[config.mk]
export PLATFORM = asap7
export DESIGN_NAME = mcu_gpio_responder
export DESIGN_NICKNAME = d
export VERILOG_FILES = /design/src/rtl/mcu_resp_pkg.sv /design/src/rtl/mcu_resp_sync.sv /design/src/rtl/mcu_gpio_responder.sv
export SDC_FILE = /design/constraint.sdc
export NUM_CORES = 1
export LEC_CHECK = 0
export BUFFER_PORTS_ARGS = -buffer_cell BUFx4_ASAP7_75t_R
export CAP_MARGIN = 0
export CORE_MARGIN = 1
export CORE_UTILIZATION = 55
export CORNER = WC
export CTS_BUF_LIST = BUFx16f_ASAP7_75t_R
export DETAILED_ROUTE_END_ITERATION = 6
export PLACE_DENSITY = 0.88
export SLEW_MARGIN = 20
export SYNTH_ARGS = -nofsm -noshare
export SYNTH_HDL_FRONTEND = slang
export SYNTH_SLANG_ARGS = --single-unit
export TNS_END_PERCENT = 20
[constraint.sdc]
# times in ps, capacitances in fF
create_clock -name ppm_clk -period 442 [get_ports ppm_clk]
set_clock_uncertainty 10 [all_clocks]
set_input_delay 44.2 -clock ppm_clk [delete_from_list [all_inputs] [get_ports ppm_clk]]
set_output_delay 44.2 -clock ppm_clk [all_outputs]
set_load 1 [all_outputs]
[src/rtl/mcu_resp_pkg.sv]
// Shared types and constants for the MCU GPIO link responder.
package mcu_resp_pkg;

  localparam int unsigned CMD_W = 8;
  localparam logic [CMD_W-1:0] CMD_WRITE = 8'h01;
  localparam logic [CMD_W-1:0] CMD_READ  = 8'h02;

  typedef enum logic [2:0] {
    StIdle,
    StCmd,
    StAddr,
    StWdata,
    StRdata,
    StIgnore
  } state_e;

  function automatic int unsigned max3(int unsigned a, int unsigned b, int unsigned c);
    int unsigned m;
    m = (a > b) ? a : b;
    return (m > c) ? m : c;
  endfunction

endpackage

[src/rtl/mcu_resp_sync.sv]
// Multi-flop synchroniser for one MCU input line with rise/fall detection on the synced value.
module mcu_resp_sync #(
  parameter int unsigned SyncStages = 2
) (
  input  logic clk,
  input  logic rst_n,
  input  logic din_i,
  output logic sync_o,
  output logic rise_o,
  output logic fall_o
);

  logic [SyncStages-1:0] chain_q;
  logic                  prev_q;

  always_ff @(posedge clk or negedge rst_n) begin
    if (!rst_n) begin
      chain_q <= '0;
      prev_q  <= 1'b0;
    end else begin
      chain_q <= {chain_q[SyncStages-2:0], din_i};
      prev_q  <= chain_q[SyncStages-1];
    end
  end

  assign sync_o = chain_q[SyncStages-1];
  assign rise_o = sync_o & ~prev_q;
  assign fall_o = ~sync_o & prev_q;

endmodule

[src/rtl/mcu_gpio_responder.sv]
// Fabric-side responder decoding framed MCU bit-bang transfers into local memory accesses.
// Define MCU_RESP_BURST_EN for multi-word frames with auto-incrementing address.
module mcu_gpio_responder
  import mcu_resp_pkg::*;
#(
  parameter int unsigned ADDR_W      = 8,
  parameter int unsigned DATA_W      = 8,
  parameter int unsigned SYNC_STAGES = 2
) (
  input  logic              ppm_clk,
  input  logic              rst_n,
  input  logic              mcu_cs_n,
  input  logic              mcu_sclk,
  input  logic              mcu_mosi,
  output logic              mcu_miso,
  output logic              mcu_miso_oe_n,
  output logic [ADDR_W-1:0] mem_addr,
  output logic [DATA_W-1:0] mem_wdata,
  output logic              mem_we,
  output logic              mem_re,
  input  logic [DATA_W-1:0] mem_rdata,
  output logic              frame_err
);

  localparam int unsigned CntW = $clog2(max3(CMD_W, ADDR_W, DATA_W)) + 1;

  logic cs_rise, cs_fall, cs_sync_unused;
  logic sclk_rise, sclk_fall, sclk_sync_unused;
  logic mosi_s, mosi_rise_unused, mosi_fall_unused;

  mcu_resp_sync #(.SyncStages(SYNC_STAGES)) u_sync_cs (
    .clk(ppm_clk), .rst_n(rst_n), .din_i(mcu_cs_n),
    .sync_o(cs_sync_unused), .rise_o(cs_rise), .fall_o(cs_fall)
  );

  mcu_resp_sync #(.SyncStages(SYNC_STAGES)) u_sync_sclk (
    .clk(ppm_clk), .rst_n(rst_n), .din_i(mcu_sclk),
    .sync_o(sclk_sync_unused), .rise_o(sclk_rise), .fall_o(sclk_fall)
  );

  mcu_resp_sync #(.SyncStages(SYNC_STAGES)) u_sync_mosi (
    .clk(ppm_clk), .rst_n(rst_n), .din_i(mcu_mosi),
    .sync_o(mosi_s), .rise_o(mosi_rise_unused), .fall_o(mosi_fall_unused)
  );

  state_e            state_q;
  logic [CntW-1:0]   cnt_q;
  logic [CMD_W-1:0]  cmd_q;
  logic [ADDR_W-1:0] addr_q;
  logic [DATA_W-1:0] wdata_q, tx_q;
  logic              we_q, re_q, rd_wait_q, err_q, oe_n_q;
`ifdef MCU_RESP_BURST_EN
  logic [DATA_W-1:0] nxt_q;
  logic              first_q;
`endif

  logic [CMD_W-1:0]  cmd_nxt;
  logic [ADDR_W-1:0] addr_nxt;
  logic [DATA_W-1:0] wdata_nxt;

  assign cmd_nxt   = {cmd_q[CMD_W-2:0], mosi_s};
  assign addr_nxt  = {addr_q[ADDR_W-2:0], mosi_s};
  assign wdata_nxt = {wdata_q[DATA_W-2:0], mosi_s};

  always_ff @(posedge ppm_clk or negedge rst_n) begin
    if (!rst_n) begin
      state_q   <= StIdle;
      cnt_q     <= '0;
      cmd_q     <= '0;
      addr_q    <= '0;
      wdata_q   <= '0;
      tx_q      <= '0;
      we_q      <= 1'b0;
      re_q      <= 1'b0;
      rd_wait_q <= 1'b0;
      err_q     <= 1'b0;
      oe_n_q    <= 1'b1;
`ifdef MCU_RESP_BURST_EN
      nxt_q     <= '0;
      first_q   <= 1'b0;
`endif
    end else begin
      we_q      <= 1'b0;
      re_q      <= 1'b0;
      err_q     <= 1'b0;
      rd_wait_q <= re_q;
`ifdef MCU_RESP_BURST_EN
      // Only the first word of a read loads tx directly; later words wait in nxt_q.
      if (rd_wait_q) begin
        if (first_q) tx_q <= mem_rdata;
        else         nxt_q <= mem_rdata;
      end
      if (we_q) addr_q <= addr_q + 1'b1;
`else
      if (rd_wait_q) tx_q <= mem_rdata;
`endif
      if (cs_rise && state_q != StIdle) begin
        state_q <= StIdle;
        cnt_q   <= '0;
        oe_n_q  <= 1'b1;
`ifdef MCU_RESP_BURST_EN
        err_q   <= state_q inside {StCmd, StAddr};
`else
        err_q   <= state_q inside {StCmd, StAddr, StWdata, StRdata};
`endif
      end else begin
        unique case (state_q)
          StIdle: begin
            if (cs_fall) begin
              state_q <= StCmd;
              cnt_q   <= '0;
            end
          end
          StCmd: begin
            if (sclk_rise) begin
              cmd_q <= cmd_nxt;
              if (cnt_q == CntW'(CMD_W - 1)) begin
                cnt_q <= '0;
                if (cmd_nxt inside {CMD_WRITE, CMD_READ}) begin
                  state_q <= StAddr;
                end else begin
                  state_q <= StIgnore;
                  err_q   <= 1'b1;
                end
              end else begin
                cnt_q <= cnt_q + 1'b1;
              end
            end
          end
          StAddr: begin
            if (sclk_rise) begin
              addr_q <= addr_nxt;
              if (cnt_q == CntW'(ADDR_W - 1)) begin
                cnt_q <= '0;
                if (cmd_q == CMD_READ) begin
                  state_q <= StRdata;
                  oe_n_q  <= 1'b0;
                  re_q    <= 1'b1;
`ifdef MCU_RESP_BURST_EN
                  first_q <= 1'b1;
`endif
                end else begin
                  state_q <= StWdata;
                end
              end else begin
                cnt_q <= cnt_q + 1'b1;
              end
            end
          end
          StWdata: begin
            if (sclk_rise) begin
              wdata_q <= wdata_nxt;
              if (cnt_q == CntW'(DATA_W - 1)) begin
                cnt_q <= '0;
                we_q  <= 1'b1;
`ifndef MCU_RESP_BURST_EN
                state_q <= StIgnore;
`endif
              end else begin
                cnt_q <= cnt_q + 1'b1;
              end
            end
          end
          StRdata: begin
            // The fall right after the last address bit must not shift: bit MSB is still unread.
            if (sclk_fall) begin
              if (cnt_q != '0) tx_q <= tx_q << 1;
`ifdef MCU_RESP_BURST_EN
              else if (!first_q) tx_q <= nxt_q;
              if (cnt_q == CntW'(DATA_W - 1)) begin
                re_q   <= 1'b1;
                addr_q <= addr_q + 1'b1;
              end
`endif
            end
            if (sclk_rise) begin
`ifdef MCU_RESP_BURST_EN
              first_q <= 1'b0;
`endif
              if (cnt_q == CntW'(DATA_W - 1)) begin
                cnt_q <= '0;
`ifndef MCU_RESP_BURST_EN
                state_q <= StIgnore;
                oe_n_q  <= 1'b1;
`endif
              end else begin
                cnt_q <= cnt_q + 1'b1;
              end
            end
          end
          StIgnore: ;
          default: state_q <= StIdle;
        endcase
      end
    end
  end

  assign mem_addr      = addr_q;
  assign mem_wdata     = wdata_q;
  assign mem_we        = we_q;
  assign mem_re        = re_q;
  assign frame_err     = err_q;
  assign mcu_miso_oe_n = oe_n_q;
  assign mcu_miso      = tx_q[DATA_W-1] & ~oe_n_q;

endmodule
# Yosys cells after proc, flatten, opt, wreduce, memory -nomap -nowiden
# Cells that the tools add are included.
dict set report totals {
  wordCells 107
  output_inout_bits 21
  ff_bits 52
  in_bits 13
}
dict set report op_classes {
  n_eq_ne 21
  n_reduce_logical 16
  bitwise 11
  addsub 1
  mux 42
}
# cell n
set op_table {}
lappend op_table {{2-to-1 mux 8 bit} 5}
lappend op_table {{2-to-1 mux 3 bit} 10}
lappend op_table {{2-to-1 mux 1 bit} 20}
lappend op_table {{== test 8 x 2 -> 1 bit, second input constant} 2}
lappend op_table {{2-to-1 mux 4 bit} 4}
lappend op_table {{case mux 3 bit (5 select lines)} 1}
lappend op_table {{inequality test 3 x 2 -> 1 bit, second input constant} 4}
lappend op_table {{inequality test 3 bit, second input constant} 4}
lappend op_table {{AND reduction 3 bit} 4}
lappend op_table {{inequality test 3 x 1 -> 1 bit, second input constant} 3}
lappend op_table {{nonzero test 3 bit} 3}
lappend op_table {{== test 8 x 1 -> 1 bit, second input constant} 1}
lappend op_table {{case mux 4 bit (2 select lines)} 1}
lappend op_table {{AND reduction 8 bit} 1}
lappend op_table {{nonzero test 4 bit} 2}
lappend op_table {{== test 3 x 2 -> 1 bit, second input constant} 2}
lappend op_table {{== test 3 bit, second input constant} 2}
lappend op_table {{NOT 1 bit} 6}
lappend op_table {{AND reduction 6 bit} 1}
lappend op_table {{AND 1 bit} 5}
lappend op_table {{adder 4 x 1 -> 4 bit, second input constant} 1}
lappend op_table {{== test 4 x 3 -> 1 bit, second input constant} 1}
lappend op_table {{OR reduction 4 bit} 1}
lappend op_table {{== test 3 x 1 -> 1 bit, second input constant} 1}
lappend op_table {{other kinds (6)} 6}

# Logic depth before layout (Yosys ltp)
# Gate-level depths: netlist of run 1.
dict set report depth {
  depth_word 7
  depth_mapped 8
  depth_no_buf 5
}

# By module
# From an unflattened synthesis of run 1, not the netlist that was laid out.
dict set report hier_totals {
  cells_unflattened 269
  hier_area_um2 40.532
}
# module instances seq_area_each_um2 cells_per_inst area_per_inst_um2
set modules_own_cells {}
lappend modules_own_cells {mcu_gpio_responder 1 16.680 245 35.721}
lappend modules_own_cells {mcu_resp_sync 3 1.137 8 1.604}

# Worst setup path before layout of run 1
# No wires, ideal clock.
dict set report synth_path {
  path_type {reg-to-reg}
  from {register state_q[0]}
  to {register tx_q[6]}
  setup_time_ps 34.0
  path_buffers 3
  arrival_time_ps 348.2
  synth_period_minus_slack_ps 392.2
  stages_incl_launch_ff 9
  required_time_ps 398.0
  path_slack_ps 49.8
  cell_sequence {DFFASRHQNx1 -> BUFx6f -> NAND2x2 -> OR2x2 -> OR5x1 -> BUFx6f -> BUFx12f -> NOR2x1 -> AO21x2}
}
dict set report synth_via {
  elab_chain_len 3
  elab_cells_between_ends 5
  classes_between {1 x eq/ne; 2 x mux; 2 x reduce/logical}
}
# item line
set synth_lines {}
lappend synth_lines {{from (decl)} mcu_gpio_responder.sv:46} ;# state_e state_q;
lappend synth_lines {{from (signal assigned)} mcu_gpio_responder.sv:67} ;# state_q <= StIdle;
lappend synth_lines {{from (signal assigned)} mcu_gpio_responder.sv:98} ;# state_q <= StIdle;
lappend synth_lines {{from (signal assigned)} mcu_gpio_responder.sv:110} ;# state_q <= StCmd;
lappend synth_lines {{== test 3 bit / nonzero test 3 bit (equally long branches)} {mcu_gpio_responder.sv:107, mcu_gpio_responder.sv:97}}
lappend synth_lines {{2-to-1 mux 8 bit / logical AND 1 bit (equally long branches)} {mcu_gpio_responder.sv:107, mcu_gpio_responder.sv:97}}
lappend synth_lines {{2-to-1 mux 8 bit (*)} mcu_gpio_responder.sv:97} ;# if (cs_rise && state_q != StIdle) begin
lappend synth_lines {{to (signal assigned)} mcu_gpio_responder.sv:95} ;# if (rd_wait_q) tx_q <= mem_rdata;
lappend synth_lines {{to (signal assigned)} mcu_gpio_responder.sv:167} ;# if (cnt_q != '0) tx_q <= tx_q << 1;
lappend synth_lines {{to (decl)} mcu_gpio_responder.sv:50} ;# logic [DATA_W-1:0] wdata_q, tx_q;
# Every way passes the cells marked *; elsewhere a longest branch is shown, timed or not.
# A chain may end at the register's enable or synchronous reset.

# Worst setup path in the final report of run 1
dict set report layout_path {
  from {register cnt_q[0]}
  to {register state_q[1]}
}
dict set report layout_via {
  elab_chain_len 3
  elab_cells_between_ends 5
  classes_between {4 x eq/ne; 1 x reduce/logical}
}
# item line
set layout_lines {}
lappend layout_lines {{from (decl)} mcu_gpio_responder.sv:47} ;# logic [CntW-1:0] cnt_q;
lappend layout_lines {{from (signal assigned)} mcu_gpio_responder.sv:126} ;# cnt_q <= cnt_q + 1'b1;
lappend layout_lines {{from (signal assigned)} mcu_gpio_responder.sv:146} ;# cnt_q <= cnt_q + 1'b1;
lappend layout_lines {{from (signal assigned)} mcu_gpio_responder.sv:160} ;# cnt_q <= cnt_q + 1'b1;
lappend layout_lines {{== test 4 x 3 -> 1 bit (*)} --}
lappend layout_lines {{inequality test 3 x 2 -> 1 bit (no source line) / inequality test 3 x 1 -> 1 bit (equally long branches)} --}
lappend layout_lines {{AND reduction 8 bit (no source line) (*)} --}
lappend layout_lines {{to (signal assigned)} mcu_gpio_responder.sv:120} ;# state_q <= StAddr;
lappend layout_lines {{to (signal assigned)} mcu_gpio_responder.sv:136} ;# state_q <= StRdata;
lappend layout_lines {{to (signal assigned)} mcu_gpio_responder.sv:183} ;# state_q <= StIgnore;
# Marks and branches as above.

==> results.txt, run 1 <==
Setup repair after global routing left no endpoint under its margin. In the post-synthesis netlist, the biggest area contributors are DFFASRHQNx1_ASAP7_75t_R 52%, NAND2x1_ASAP7_75t_R 7.1%, OA21x2_ASAP7_75t_R 6.4%, INVx1_ASAP7_75t_R 4.3%, AND2x2_ASAP7_75t_R 3.4%. The worst-path maximum fanout came out at 6. VDD sags by at most 2970 uV.

Input and output buffers added on the ports amount to 33. The fill cell instance count of the final layout is 321. The final hold violation count came out at 0. The synthesized design contains 52 register bits. For this run, the leading register cell type out of synthesis is DFFASRHQNx1_ASAP7_75t_R.

The starting density of the core came out at 57.2%. The post-synthesis average cell area came out at 0.148 um^2. The number of buffers and inverters on the critical path came out at 0. The dominant cell by count in the synthesized netlist is DFFASRHQNx1_ASAP7_75t_R. The post-route fraction of the period consumed by the critical path is 95.0%. Measured along the y axis, the die boundary spans 10.3 um. The final routed wire length divided by cell count is 1.57 um. The run finished with clean final reports. The share of final-layout standard cells stronger than drive strength 1 is 30.7%. Setup violations remaining at the end of the flow were counted as 0. The analysis attributes to cell leakage a power of 539 nW. The sink count of the clock tree is 52. By area, the combinational part of the netlist is dominated by simple AND/OR/NAND/NOR gates.

The synthesized design spends more area on one cell type than any other, namely DFFASRHQNx1_ASAP7_75t_R. The die covers 107 um^2. Timing analysis after detailed placement gives a worst setup slack of 28.3 ps. The total CTS buffers is 5. For the worst-skew pair, the clock arrives at the later sink with an insertion delay of 57 ps. The share of total power in sequential cells is 38.8%. The share of synthesized flip-flops with an asynchronous set or reset is 100%. The net switching fraction of the power came out at 33.1%.

The remaining antenna violation count after routing is 0. The via count of the first global-routing pass is 2440. The area share of fa/ha/maj cells after synthesis is 0%.

The timing-limited maximum frequency came out at 2380 MHz. The sequential area share after synthesis is 51.5%. Clock-pin slew was measured on the worst setup and hold paths at 18 ps. The worst setup path is captured at a register.

The critical path goes through OR3x1, OR4x1, OAI21x1, AO21x1, AO31x2. The type of the tightest min-delay check is input port to async pin. The max-slew headroom at the worst pin came out at 43.0%. In the final timing run, aggregate negative setup slack is 0 ps. The final net count came out at 364. The biggest cell delay along the critical path came out at 120 ps. The first-pass iteration count of the detailed router is 3. The routability congestion estimate from global placement is 0.529. The first global-routing pass estimated 1.10 mm of wire.

The number of antenna diodes is 0. The final core area utilization came out at 70.5%. The post-synthesis cell type count is 31.

Summed over all nets, the switching power comes to 0.110 mW. After synthesis, the most frequently instantiated cells are 52 x DFFASRHQNx1_ASAP7_75t_R, 38 x INVx1_ASAP7_75t_R, 31 x NAND2x1_ASAP7_75t_R. The actual slew at the worst max-slew pin came out at 183 ps.

For this design the ratio of total power to cell area is 7050 nW/um^2. 34 I/O pins were placed. The internal power consumption came out at 0.222 mW. Detailed routing inserted a total of 2603 vias. For this run, design rule violations remaining after detail routing come to 0. The post-synthesis share of cell area spent on and, or, nand and nor gates is 20.4%. The minimum setup slack in the final design is 22.1 ps.

The warning count from the yosys run is 1. The DRC marker count from the first detailed-route iteration came out at 80. Clock tree synthesis selected as its root buffer the cell BUFx16f_ASAP7_75t_R. The via density per instance came out at 6.32. The gate count of the mapped netlist is 259.

The half-perimeter wire length after detailed placement came out at 473 um. On the critical path, the stage with the largest delay is an instance of DFFASRHQNx1_ASAP7_75t_R. The overall global routing resource usage came out at 7.75%. The CTS tree is built.

The area of all placed cells without fillers came out at 47.2 um^2. The overall power of the completed layout is 0.332 mW. The power share of the clock group is 31.4%. The area share of the leading cell type in the synthesized netlist is 51.5%. The largest net degree at the start of global routing is 53. At the worst endpoint, the arrival time is 435 ps.

The xor and xnor fraction of the mapped netlist area came out at 0.419%. The row count came out at 30. In this run the horizontal extent of the chip is 10.3 um. The startpoint class of the critical path is a register.

The global route total overflow came out at 0. The total count of max-transition violations in the final report came out at 0. The data required time of the worst path came out at 458 ps. The combined area of all synthesized cells is 38.3 um^2. The max-capacitance violation count is 0. The signed area change from the synthesized netlist to the final layout came out at 23.2%.

In this run the cell area measured after placement is 45.1 um^2. The synthesized netlist devotes 19.1% of its cell area to compound gates. Grouping stages by cell kind, the critical path spends the most delay in simple AND/OR/NAND/NOR gates.

The buffer depth of the longest clock path came out at 2. The total wirelength of the detailed-routed design is 645 um. The final critical-path required period came out at 420 ps.

The count of H-tree levels built during CTS is 2. The placeable core area is 66.9 um^2. The kind of critical path is register to register.

In this run, the combinational gates consume 29.8% of the power.
cells in the final DEF (no fill, tap or decap), types with 3 or more instances in the layout:
cell type                instances
AND2x2_ASAP7_75t_R              15
AND3x1_ASAP7_75t_R               8
AND4x1_ASAP7_75t_R               9
AND5x1_ASAP7_75t_R               3
AO21x1_ASAP7_75t_R              14
AO21x2_ASAP7_75t_R               7
AO221x1_ASAP7_75t_R              3
AOI21x1_ASAP7_75t_R              8
BUFx16f_ASAP7_75t_R              5
BUFx2_ASAP7_75t_R                9
BUFx4_ASAP7_75t_R               33
DFFASRHQNx1_ASAP7_75t_R         52
INVx1_ASAP7_75t_R               38
INVx2_ASAP7_75t_R                4
NAND2x1_ASAP7_75t_R             31
NOR2x1_ASAP7_75t_R              11
OA21x2_ASAP7_75t_R              24
OAI21x1_ASAP7_75t_R              6
OR4x1_ASAP7_75t_R                3
TIEHIx1_ASAP7_75t_R             52
power groups by stage:
stage | Combinational [mW] | Clock (mW) | Sequential (mW)
6_report | 0.0991 | 0.105 | 0.129
5_1_grt | 0.104 | 0.108 | 0.130
4_1_cts | 0.0986 | 0.105 | 0.129
3_5_place_dp | 0.0978 | 0 | 0.130
3_3_place_gp | 0.0965 | 0 | 0.129
2_1_floorplan | 0.0814 | 0 | 0.123
metal layers:
layer / share of wire, % / vias to the layer above / routed length, um / GRT usage, %
M1: - / 981 / - / -
M2: 35 / 1430 / 227 / 17.3
M3: 52 / 165 / 338 / 16.0
M4: 8.7 / 27 / 56 / 2.02
M5: 3.4 / 0 / 22 / 2.57
M6: 0 / 0 / 0 / 0
M7: 0 / - / 0 / 0
state kept, by name, indices dropped and copies added (netlist names), 2 cells and up:
signal,flops
mem_addr,8
cnt_q,4
u_sync_mosi.chain_q,2
tx_q,8
u_sync_sclk.chain_q,2
mem_wdata,8
u_sync_cs.chain_q,2
cmd_q,8
state_q,3
cell type report:
class,instances,area (um^2),area share (%)
clock inverters,3,0.233,0.495
tie cells,52,2.27,4.82
inverters,41,1.84,3.90
repair buffers,46,4.49,9.52
flip-flops and latches,52,19.7,41.8
multi-input cells,153,15.3,32.3
well taps,60,1.75,3.71
clock buffers,5,1.60,3.40
cells by family (layout without fill, tap and decap cells):
family / count (synthesis) / after routing
other cells: 1 / 52
flops: 52 / 52
simple gates: 85 / 85
buf+inv: 53 / 95
compound gates: 67 / 67
xor+xnor: 1 / 1
final timing paths:
kind | startpoint | to | slack (ps) | depth (start not counted)
max | cnt_q[0]$_DFFE_PN0P_ | state_q[1]$_DFFE_PN0P_ | 22 | 5
min | rst_n | cmd_q[6]$_DFFE_PN0P_ | 16 | 1
max reg2reg | cnt_q[0]$_DFFE_PN0P_ | state_q[1]$_DFFE_PN0P_ | 22 | 5
min reg2reg | u_sync_mosi.chain_q[0]$_DFF_PN0_ | u_sync_mosi.chain_q[1]$_DFF_PN0_ | 58 | 1
max in group asynchronous | rst_n | mcu_miso_oe_n$_DFFE_PN1P_ | 312 | 1
min in group ppm_clk | mcu_sclk | u_sync_sclk.chain_q[0]$_DFF_PN0_ | 16 | 2
repair_timing:
item                                    4_1_cts  5_1_grt
setup buffers                                 0        0
hold buffers                                  3        0
endpoints found under the hold margin         3        0
gates resized for setup                       0        0
endpoints found under the setup margin        0        0
worst register-to-register path, stage by stage (launching register included):
cell and delay, ps:
DFFASRHQNx1_ASAP7_75t_R 120, OR3x1_ASAP7_75t_R 63, OR4x1_ASAP7_75t_R 80, OAI21x1_ASAP7_75t_R 32
AO21x1_ASAP7_75t_R 47, AO31x2_ASAP7_75t_R 37
per-stage QoR:
step	hold WS [ps]	instances
2_1_floorplan	-8.64	310
3_3_place_gp	52.7	401
3_5_place_dp	52.8	401
4_1_cts	15.8	412
5_1_grt	14.5	412
6_report	15.7	412
No activity file was read; power rests on OpenSTA's default activity.
==> run 2: changes to the inputs <==
Settings changed: PLACE_DENSITY 0.88 to 0.79.
==> results.txt, run 2 (same netlist as run 1, synthesis figures left out) <==
The die width was 10.3 um (unchanged). The share of total power in sequential cells is 39.1% (+0.3 points). The number of setup buffers added after CTS came out at 0 (unchanged). The path class of the tightest hold or removal check is input port to async pin. The part of the total power dissipated in combinational logic was 29.9% (about the same).

The total count of max-transition violations in the final report is 0 (unchanged). The clock root buffer master is BUFx16f_ASAP7_75t_R. The via density per instance is 6.18 (-2.2%). The kind of critical path is register to register. The switching component of the power is 0.108 mW (-1.9%). The flow ran to the end, and the final reports show no timing, DRC or antenna violations. The worst supply voltage drop on vdd came to 2640 uV (-11%). The max-capacitance violation count is 0 (unchanged).

The total cell area at the placement stage came out at 45.1 um^2 (unchanged). The half-perimeter wire length after detailed placement is 462 um (-2.2%). The worst setup path is launched from a register. The biggest cell delay along the critical path is 131 ps (+11 ps). The overall global routing resource usage is 7.29% (-0.46 points). The internal power consumption came out at 0.220 mW (-0.74%). The number of cells traversed by the worst register-to-register path is 4 (-1).

The share of final-layout standard cells stronger than drive strength 1 is 30.6% (-0.087 points). TritonCTS built the clock tree. The routability congestion estimate from global placement is 0.530 (+0.26%). The final-layout setup total negative slack came to 0 ps (unchanged). The sink count of the clock tree came to 52 (unchanged). The count of buffers from port buffering is 33 (unchanged). The placeable core area is 66.9 um^2 (unchanged).

The count of H-tree levels built during CTS came out at 2 (unchanged). The total number of vias came out at 2552 (-2.0%). The first-pass iteration count of the detailed router was 3 (unchanged). The critical path goes through INVx1, AND3x1, AND3x1, OA21x2. Setup repair after global routing left no endpoint under its margin. The via count of the first global-routing pass came out at 2378 (-2.5%).

The M3 track utilization from global routing is 15.1% (-0.89 points). The setup violation total in the final timing report is 0 (unchanged). The M4 layer usage reported by global route came out at 1.80% (-0.22 points). The worst endpoint data arrival time came out at 430 ps (-6 ps). The area of all placed cells without fillers is 47.1 um^2 (about the same). The hold slack came out at 15.9 ps (+0.213 ps).

The final routed wire length divided by cell count came out at 1.48 um (-5.2%). The end of the worst register-to-register path is cmd_q[1]$_DFFE_PN0P_. The M2 capacity usage during global routing came out at 16.4% (-0.87 points).

The final hold violation count came out at 0 (unchanged). The net switching fraction of the power is 32.8% (-0.27 points). The leakage power of the design came out at 538 nW (-0.33%). The number of instances in the placed design is 402 (+0.25%). The power share of the clock group is 30.9% (-0.5 points). The timing-limited maximum frequency came out at 2400 MHz (+0.98%). The layer flagged by global routing as most heavily used is M2.

The power density over the cells is 6980 nW/um^2 (-1.0%). The minimum setup slack in the final design came out at 26.2 ps (+4.09 ps). The number of DRC violations after detailed routing was 0 (unchanged). The setup slack of the worst register-to-register path came out at 26 ps (+4 ps). The die area came out at 107 um^2 (unchanged). The row count is 30 (unchanged). The final net count is 365 (+0.27%). The most numerous cell type found on the critical path is AND3x1_ASAP7_75t_R. The max-slew headroom at the worst pin came out at 42.5% (-0.46 points). The worst register-to-register path begins at state_q[0]$_DFFE_PN0P_. The number of resized instances in the post-cts repair step is 0 (unchanged). The data required time of the worst path came to 456 ps (-2 ps). The I/O pin total is 34 (unchanged). In the layout the commonest cells are 52 x DFFASRHQNx1_ASAP7_75t_R, 52 x TIEHIx1_ASAP7_75t_R, 39 x INVx1_ASAP7_75t_R. The signed area change from the synthesized netlist to the final layout is 23.1% (about the same). The global route total overflow is 0 (unchanged). The number of antenna diodes is 0 (unchanged).

The number of buffers and inverters on the critical path came to 1 (+1). The total CTS buffers came to 5 (unchanged). The setup slack after placement is 32.5 ps (+4.25 ps). The hold buffer count at cts came to 3 (unchanged). STA classifies the critical path endpoint as a register.

The clock network latency to the later pin of the worst-skew pair came out at 57 ps (about the same). The filler-free cell count of the finished design came to 413 (+0.24%). The final critical-path required period is 416 ps (-4.09 ps). Among cell families on the critical path, the largest total delay comes from simple AND/OR/NAND/NOR gates.

The vertical extent of the die is 10.3 um (unchanged). The actual slew at the worst max-slew pin is 184 ps (+1.49 ps). The starting density of the core is 57.2% (unchanged). The largest net degree at the start of global routing came out at 53 (unchanged).

The remaining antenna violation count after routing came out at 0 (unchanged). The register clock-pin slew on the reported worst setup and hold paths came out at 18 ps (about the same). The worst-path maximum fanout is 8 (+2). The wire length of the first global-routing pass came out at 1.04 mm (-5.5%).

The DRC marker count from the first detailed-route iteration is 88 (+10%). The total wirelength of the detailed-routed design came to 613 um (-5.0%). The post-route fraction of the period consumed by the critical path is 94.1% (-0.92 points). The slowest stage of the critical path belongs to the cell DFFASRHQNx1_ASAP7_75t_R.

The buffer depth of the longest clock path came out at 2 (unchanged).
## run 2: worst max-delay path by stage
stage                            from                      to  slack [ps]  cells after the start
3_5_place_dp   state_q[0]$_DFFE_PN0P_    cmd_q[4]$_DFFE_PN0P_          33                      5
4_1_cts          cnt_q[0]$_DFFE_PN0P_  state_q[1]$_DFFE_PN0P_          32                      5
5_1_grt        state_q[0]$_DFFE_PN0P_    cmd_q[1]$_DFFE_PN0P_          15                      4
6_report       state_q[0]$_DFFE_PN0P_    cmd_q[1]$_DFFE_PN0P_          26                      4
3_3_place_gp   state_q[0]$_DFFE_PN0P_    cmd_q[1]$_DFFE_PN0P_          39                      4
2_1_floorplan  state_q[0]$_DFFE_PN0P_       tx_q[6]$_DFF_PN0_          50                      8
## run 2: power groups by stage
stage                     clock network, mW  logic [mW]  registers (mW)
after floorplan                           0      0.0814           0.123
after global placement                    0      0.0963           0.129
after detailed placement                  0      0.0975           0.130
after CTS                             0.102      0.0983           0.128
after global routing                  0.106       0.103           0.130
final                                 0.102      0.0984           0.129
## run 2: layer usage
layer / vias up / routed length, um / part of all wire [%]
M1: 983 / - / -
M5: 0 / 18 / 2.9
M3: 156 / 316 / 52
M6: 0 / 0 / 0
M4: 22 / 51 / 8.3
M2: 1391 / 226 / 37
M7: - / 0 / 0
## run 2: worst register-to-register path, stage delays in order (launching register included)
cell and delay (ps):
DFFASRHQNx1_ASAP7_75t_R 131, INVx1_ASAP7_75t_R 57, AND3x1_ASAP7_75t_R 60, AND3x1_ASAP7_75t_R 76
OA21x2_ASAP7_75t_R 51
## run 2: area by class of cell
cell class              instances  area, um^2
flip-flops and latches         52        19.7
repair buffers                 47        4.49
well taps                      60        1.75
fillers                       362        19.8
clock inverters                 3       0.190
clock buffers                   5        1.60
multi-input cells             153        15.3
tie cells                      52        2.27
inverters                      41        1.84
## run 2: stage by stage
step | power, mW | utilization (%)
after floorplan | 0.204 | -
after global placement | 0.225 | 67.4
after detailed placement | 0.227 | 67.4
after CTS | 0.329 | 70.4
after global routing | 0.339 | 70.4
final | 0.329 | 70.4
==> run 3: changes to the inputs <==
Clock period 442 ps to 490 ps, I/O delays scaled along.
==> results.txt, run 3 (same netlist as run 1, synthesis figures left out) <==
The final-layout setup total negative slack came out at 0 ps (unchanged). The type of the tightest min-delay check is input port to async pin. The vertical extent of the die is 10.3 um (unchanged).

The final hold violation count came out at 0 (unchanged). The end of the worst register-to-register path is tx_q[1]$_DFF_PN0_. Relative to the synthesized area, the layout overhead comes to 22.0%. The kind of critical path is register to register. In the layout the commonest cells are 52 x DFFASRHQNx1_ASAP7_75t_R, 52 x TIEHIx1_ASAP7_75t_R, 38 x INVx1_ASAP7_75t_R. CTS placed an instance of BUFx16f_ASAP7_75t_R at the clock tree root.

The first-pass iteration count of the detailed router came out at 2 (-1). The worst-path maximum fanout is 15 (+7). The count of H-tree levels built during CTS came to 2 (unchanged). The total count of max-transition violations in the final report came out at 0 (unchanged). The via density per instance is 6.05 (-2.0%). The die width is 10.3 um (unchanged). The final net count came to 360 (-1.4%).

The max-slew headroom at the worst pin came out at 42.1% (-0.40 points). The filler-free cell count of the finished design came out at 408 (-1.2%). The startpoint identified for the worst register-to-register timing path is state_q[1]$_DFFE_PN0P_. The via count of the first global-routing pass came to 2272 (-4.5%).

The CTS tree is built. The setup violation total in the final timing report came out at 0 (unchanged). The actual slew at the worst max-slew pin came out at 185 ps (+1.28 ps). The final critical-path required period was 442 ps (+26.0 ps). The number of DRC violations after detailed routing came to 0 (unchanged). The buffer depth of the longest clock path was 2 (unchanged). The routed length on M4 came out at 45 um (-12%).

The final core area utilization came out at 69.7% (-0.65 points). The die area came out at 107 um^2 (unchanged). The minimum setup slack in the final design came out at 48.2 ps (+22.0 ps). The largest net degree at the start of global routing is 53 (unchanged). The count of buffers from port buffering is 33 (unchanged).

The worst supply voltage drop on vdd was 2700 uV (+2.1%). The post-route fraction of the period consumed by the critical path is 90.2% (-3.9 points). The starting density of the core was 57.2% (unchanged).

The data required time of the worst path is 505 ps (+49 ps). The M3 layer wire length in the routed design is 299 um (-5.4%). The overall global routing resource usage came out at 7.14% (-0.15 points). The total routed wire length on the M2 layer is 234 um (+3.5%). The row count is 30 (unchanged). The routability congestion estimate from global placement came out at 0.532 (+0.28%). The run finished with clean final reports. The number of cells traversed by the worst register-to-register path is 6 (+2). The leakage power of the design came to 527 nW (-2.0%).

The sink count of the clock tree was 52 (unchanged). The total number of vias is 2470 (-3.2%). The I/O pin total came out at 34 (unchanged).

The power density over the cells is 6300 nW/um^2 (-9.6%). The share of final-layout standard cells stronger than drive strength 1 is 29.9% (-0.71 points). The wire length of the first global-routing pass is 1.02 mm (-2.2%). The setup slack of the worst register-to-register path is 48 ps (+22 ps).

The global route total overflow came out at 0 (unchanged). The final routed wire length divided by cell count is 1.47 um (-1.3%). Setup repair after global routing left no endpoint under its margin. The number of antenna diodes came to 0 (unchanged). The worst setup path is launched from a register. The register clock-pin slew on the reported worst setup and hold paths came out at 17 ps (about the same). The remaining antenna violation count after routing came out at 0 (unchanged).

The total wirelength of the detailed-routed design came to 598 um (-2.4%). The max-capacitance violation count was 0 (unchanged). The worst endpoint data arrival time is 457 ps (+27 ps). The overall power of the completed layout came out at 0.294 mW (-10%).

STA classifies the critical path endpoint as a register. The setup slack after placement is 52.9 ps (+20.4 ps). The timing-limited maximum frequency came out at 2260 MHz (-5.9%). The number of resized instances in the post-cts repair step came out at 0 (unchanged).

The half-perimeter wire length after detailed placement is 440 um (-4.8%). The number of instances in the placed design came out at 397 (-1.2%). The clock network latency to the later pin of the worst-skew pair is 57 ps (about the same). The total CTS buffers was 5 (unchanged). The fill cell instance count of the final layout came out at 376 (+3.9%). The placeable core area is 66.9 um^2 (unchanged). The DRC marker count from the first detailed-route iteration came to 87 (-1.1%).
[run 3: changes by cell type in the layout (fill, tap and decap cells not counted)]
cell	change
BUFx5_ASAP7_75t_R	-2
INVx4_ASAP7_75t_R	-1
BUFx2_ASAP7_75t_R	-4
INVx2_ASAP7_75t_R	+1
INVx1_ASAP7_75t_R	-1
INVx3_ASAP7_75t_R	+1
BUFx3_ASAP7_75t_R	+1
[run 3: worst max-delay path: stages, from the launching register on]
cell	delay, ps
DFFASRHQNx1_ASAP7_75t_R	135
NAND2x2_ASAP7_75t_R	39
OR2x2_ASAP7_75t_R	44
OR5x1_ASAP7_75t_R	67
BUFx2_ASAP7_75t_R	61
NOR2x1_ASAP7_75t_R	23
AO21x2_ASAP7_75t_R	28
[run 3: routing by layer]
metal | track usage, % | share of wire (%)
M7 | 0 | 0
M6 | 0 | 0
M5 | 2.26 | 3.0
M4 | 2.10 | 7.5
M3 | 14.2 | 50
M2 | 16.4 | 39
[run 3: layout make-up]
type	instances	area, um^2	share of cell area [%]
tie cells	52	2.27	4.87
well taps	60	1.75	3.75
clock inverters	3	0.190	0.406
flip-flops and latches	52	19.7	42.2
multi-input cells	153	15.3	32.7
repair buffers	42	4.05	8.68
clock buffers	5	1.60	3.44
inverters	41	1.84	3.94
[run 3: worst max-delay path by stage]
stage	from	end	depth (start not counted)
floorplan	state_q[0]$_DFFE_PN0P_	tx_q[6]$_DFF_PN0_	8
CTS	state_q[1]$_DFFE_PN0P_	tx_q[4]$_DFF_PN0_	6
global route	state_q[1]$_DFFE_PN0P_	tx_q[3]$_DFF_PN0_	6
detailed placement	state_q[1]$_DFFE_PN0P_	tx_q[7]$_DFF_PN0_	6
finish	state_q[1]$_DFFE_PN0P_	tx_q[1]$_DFF_PN0_	6
global placement	state_q[1]$_DFFE_PN0P_	tx_q[2]$_DFF_PN0_	6
[run 3: timing repair]
action / CTS / global route
hold endpoints to repair: 3 / 0
endpoints found under the setup margin: 0 / 0
setup buffers: 0 / 0
hold buffers: 3 / 0
[run 3: metrics by stage]
step | cell area, um^2 | hold slack [ps]
global route | 46.7 | 19.5
CTS | 46.7 | 20.7
global placement | 44.7 | 57.5
floorplan | 40.5 | -3.84
finish | 46.7 | 21.2
detailed placement | 44.7 | 57.6
[run 3: power by group]
part	total, mW	switching, mW	internal, mW	leakage, nW
logic	0.0867	0.0416	0.0447	379
registers	0.115	0.0189	0.0960	110
clock network	0.0926	0.0360	0.0566	37.8
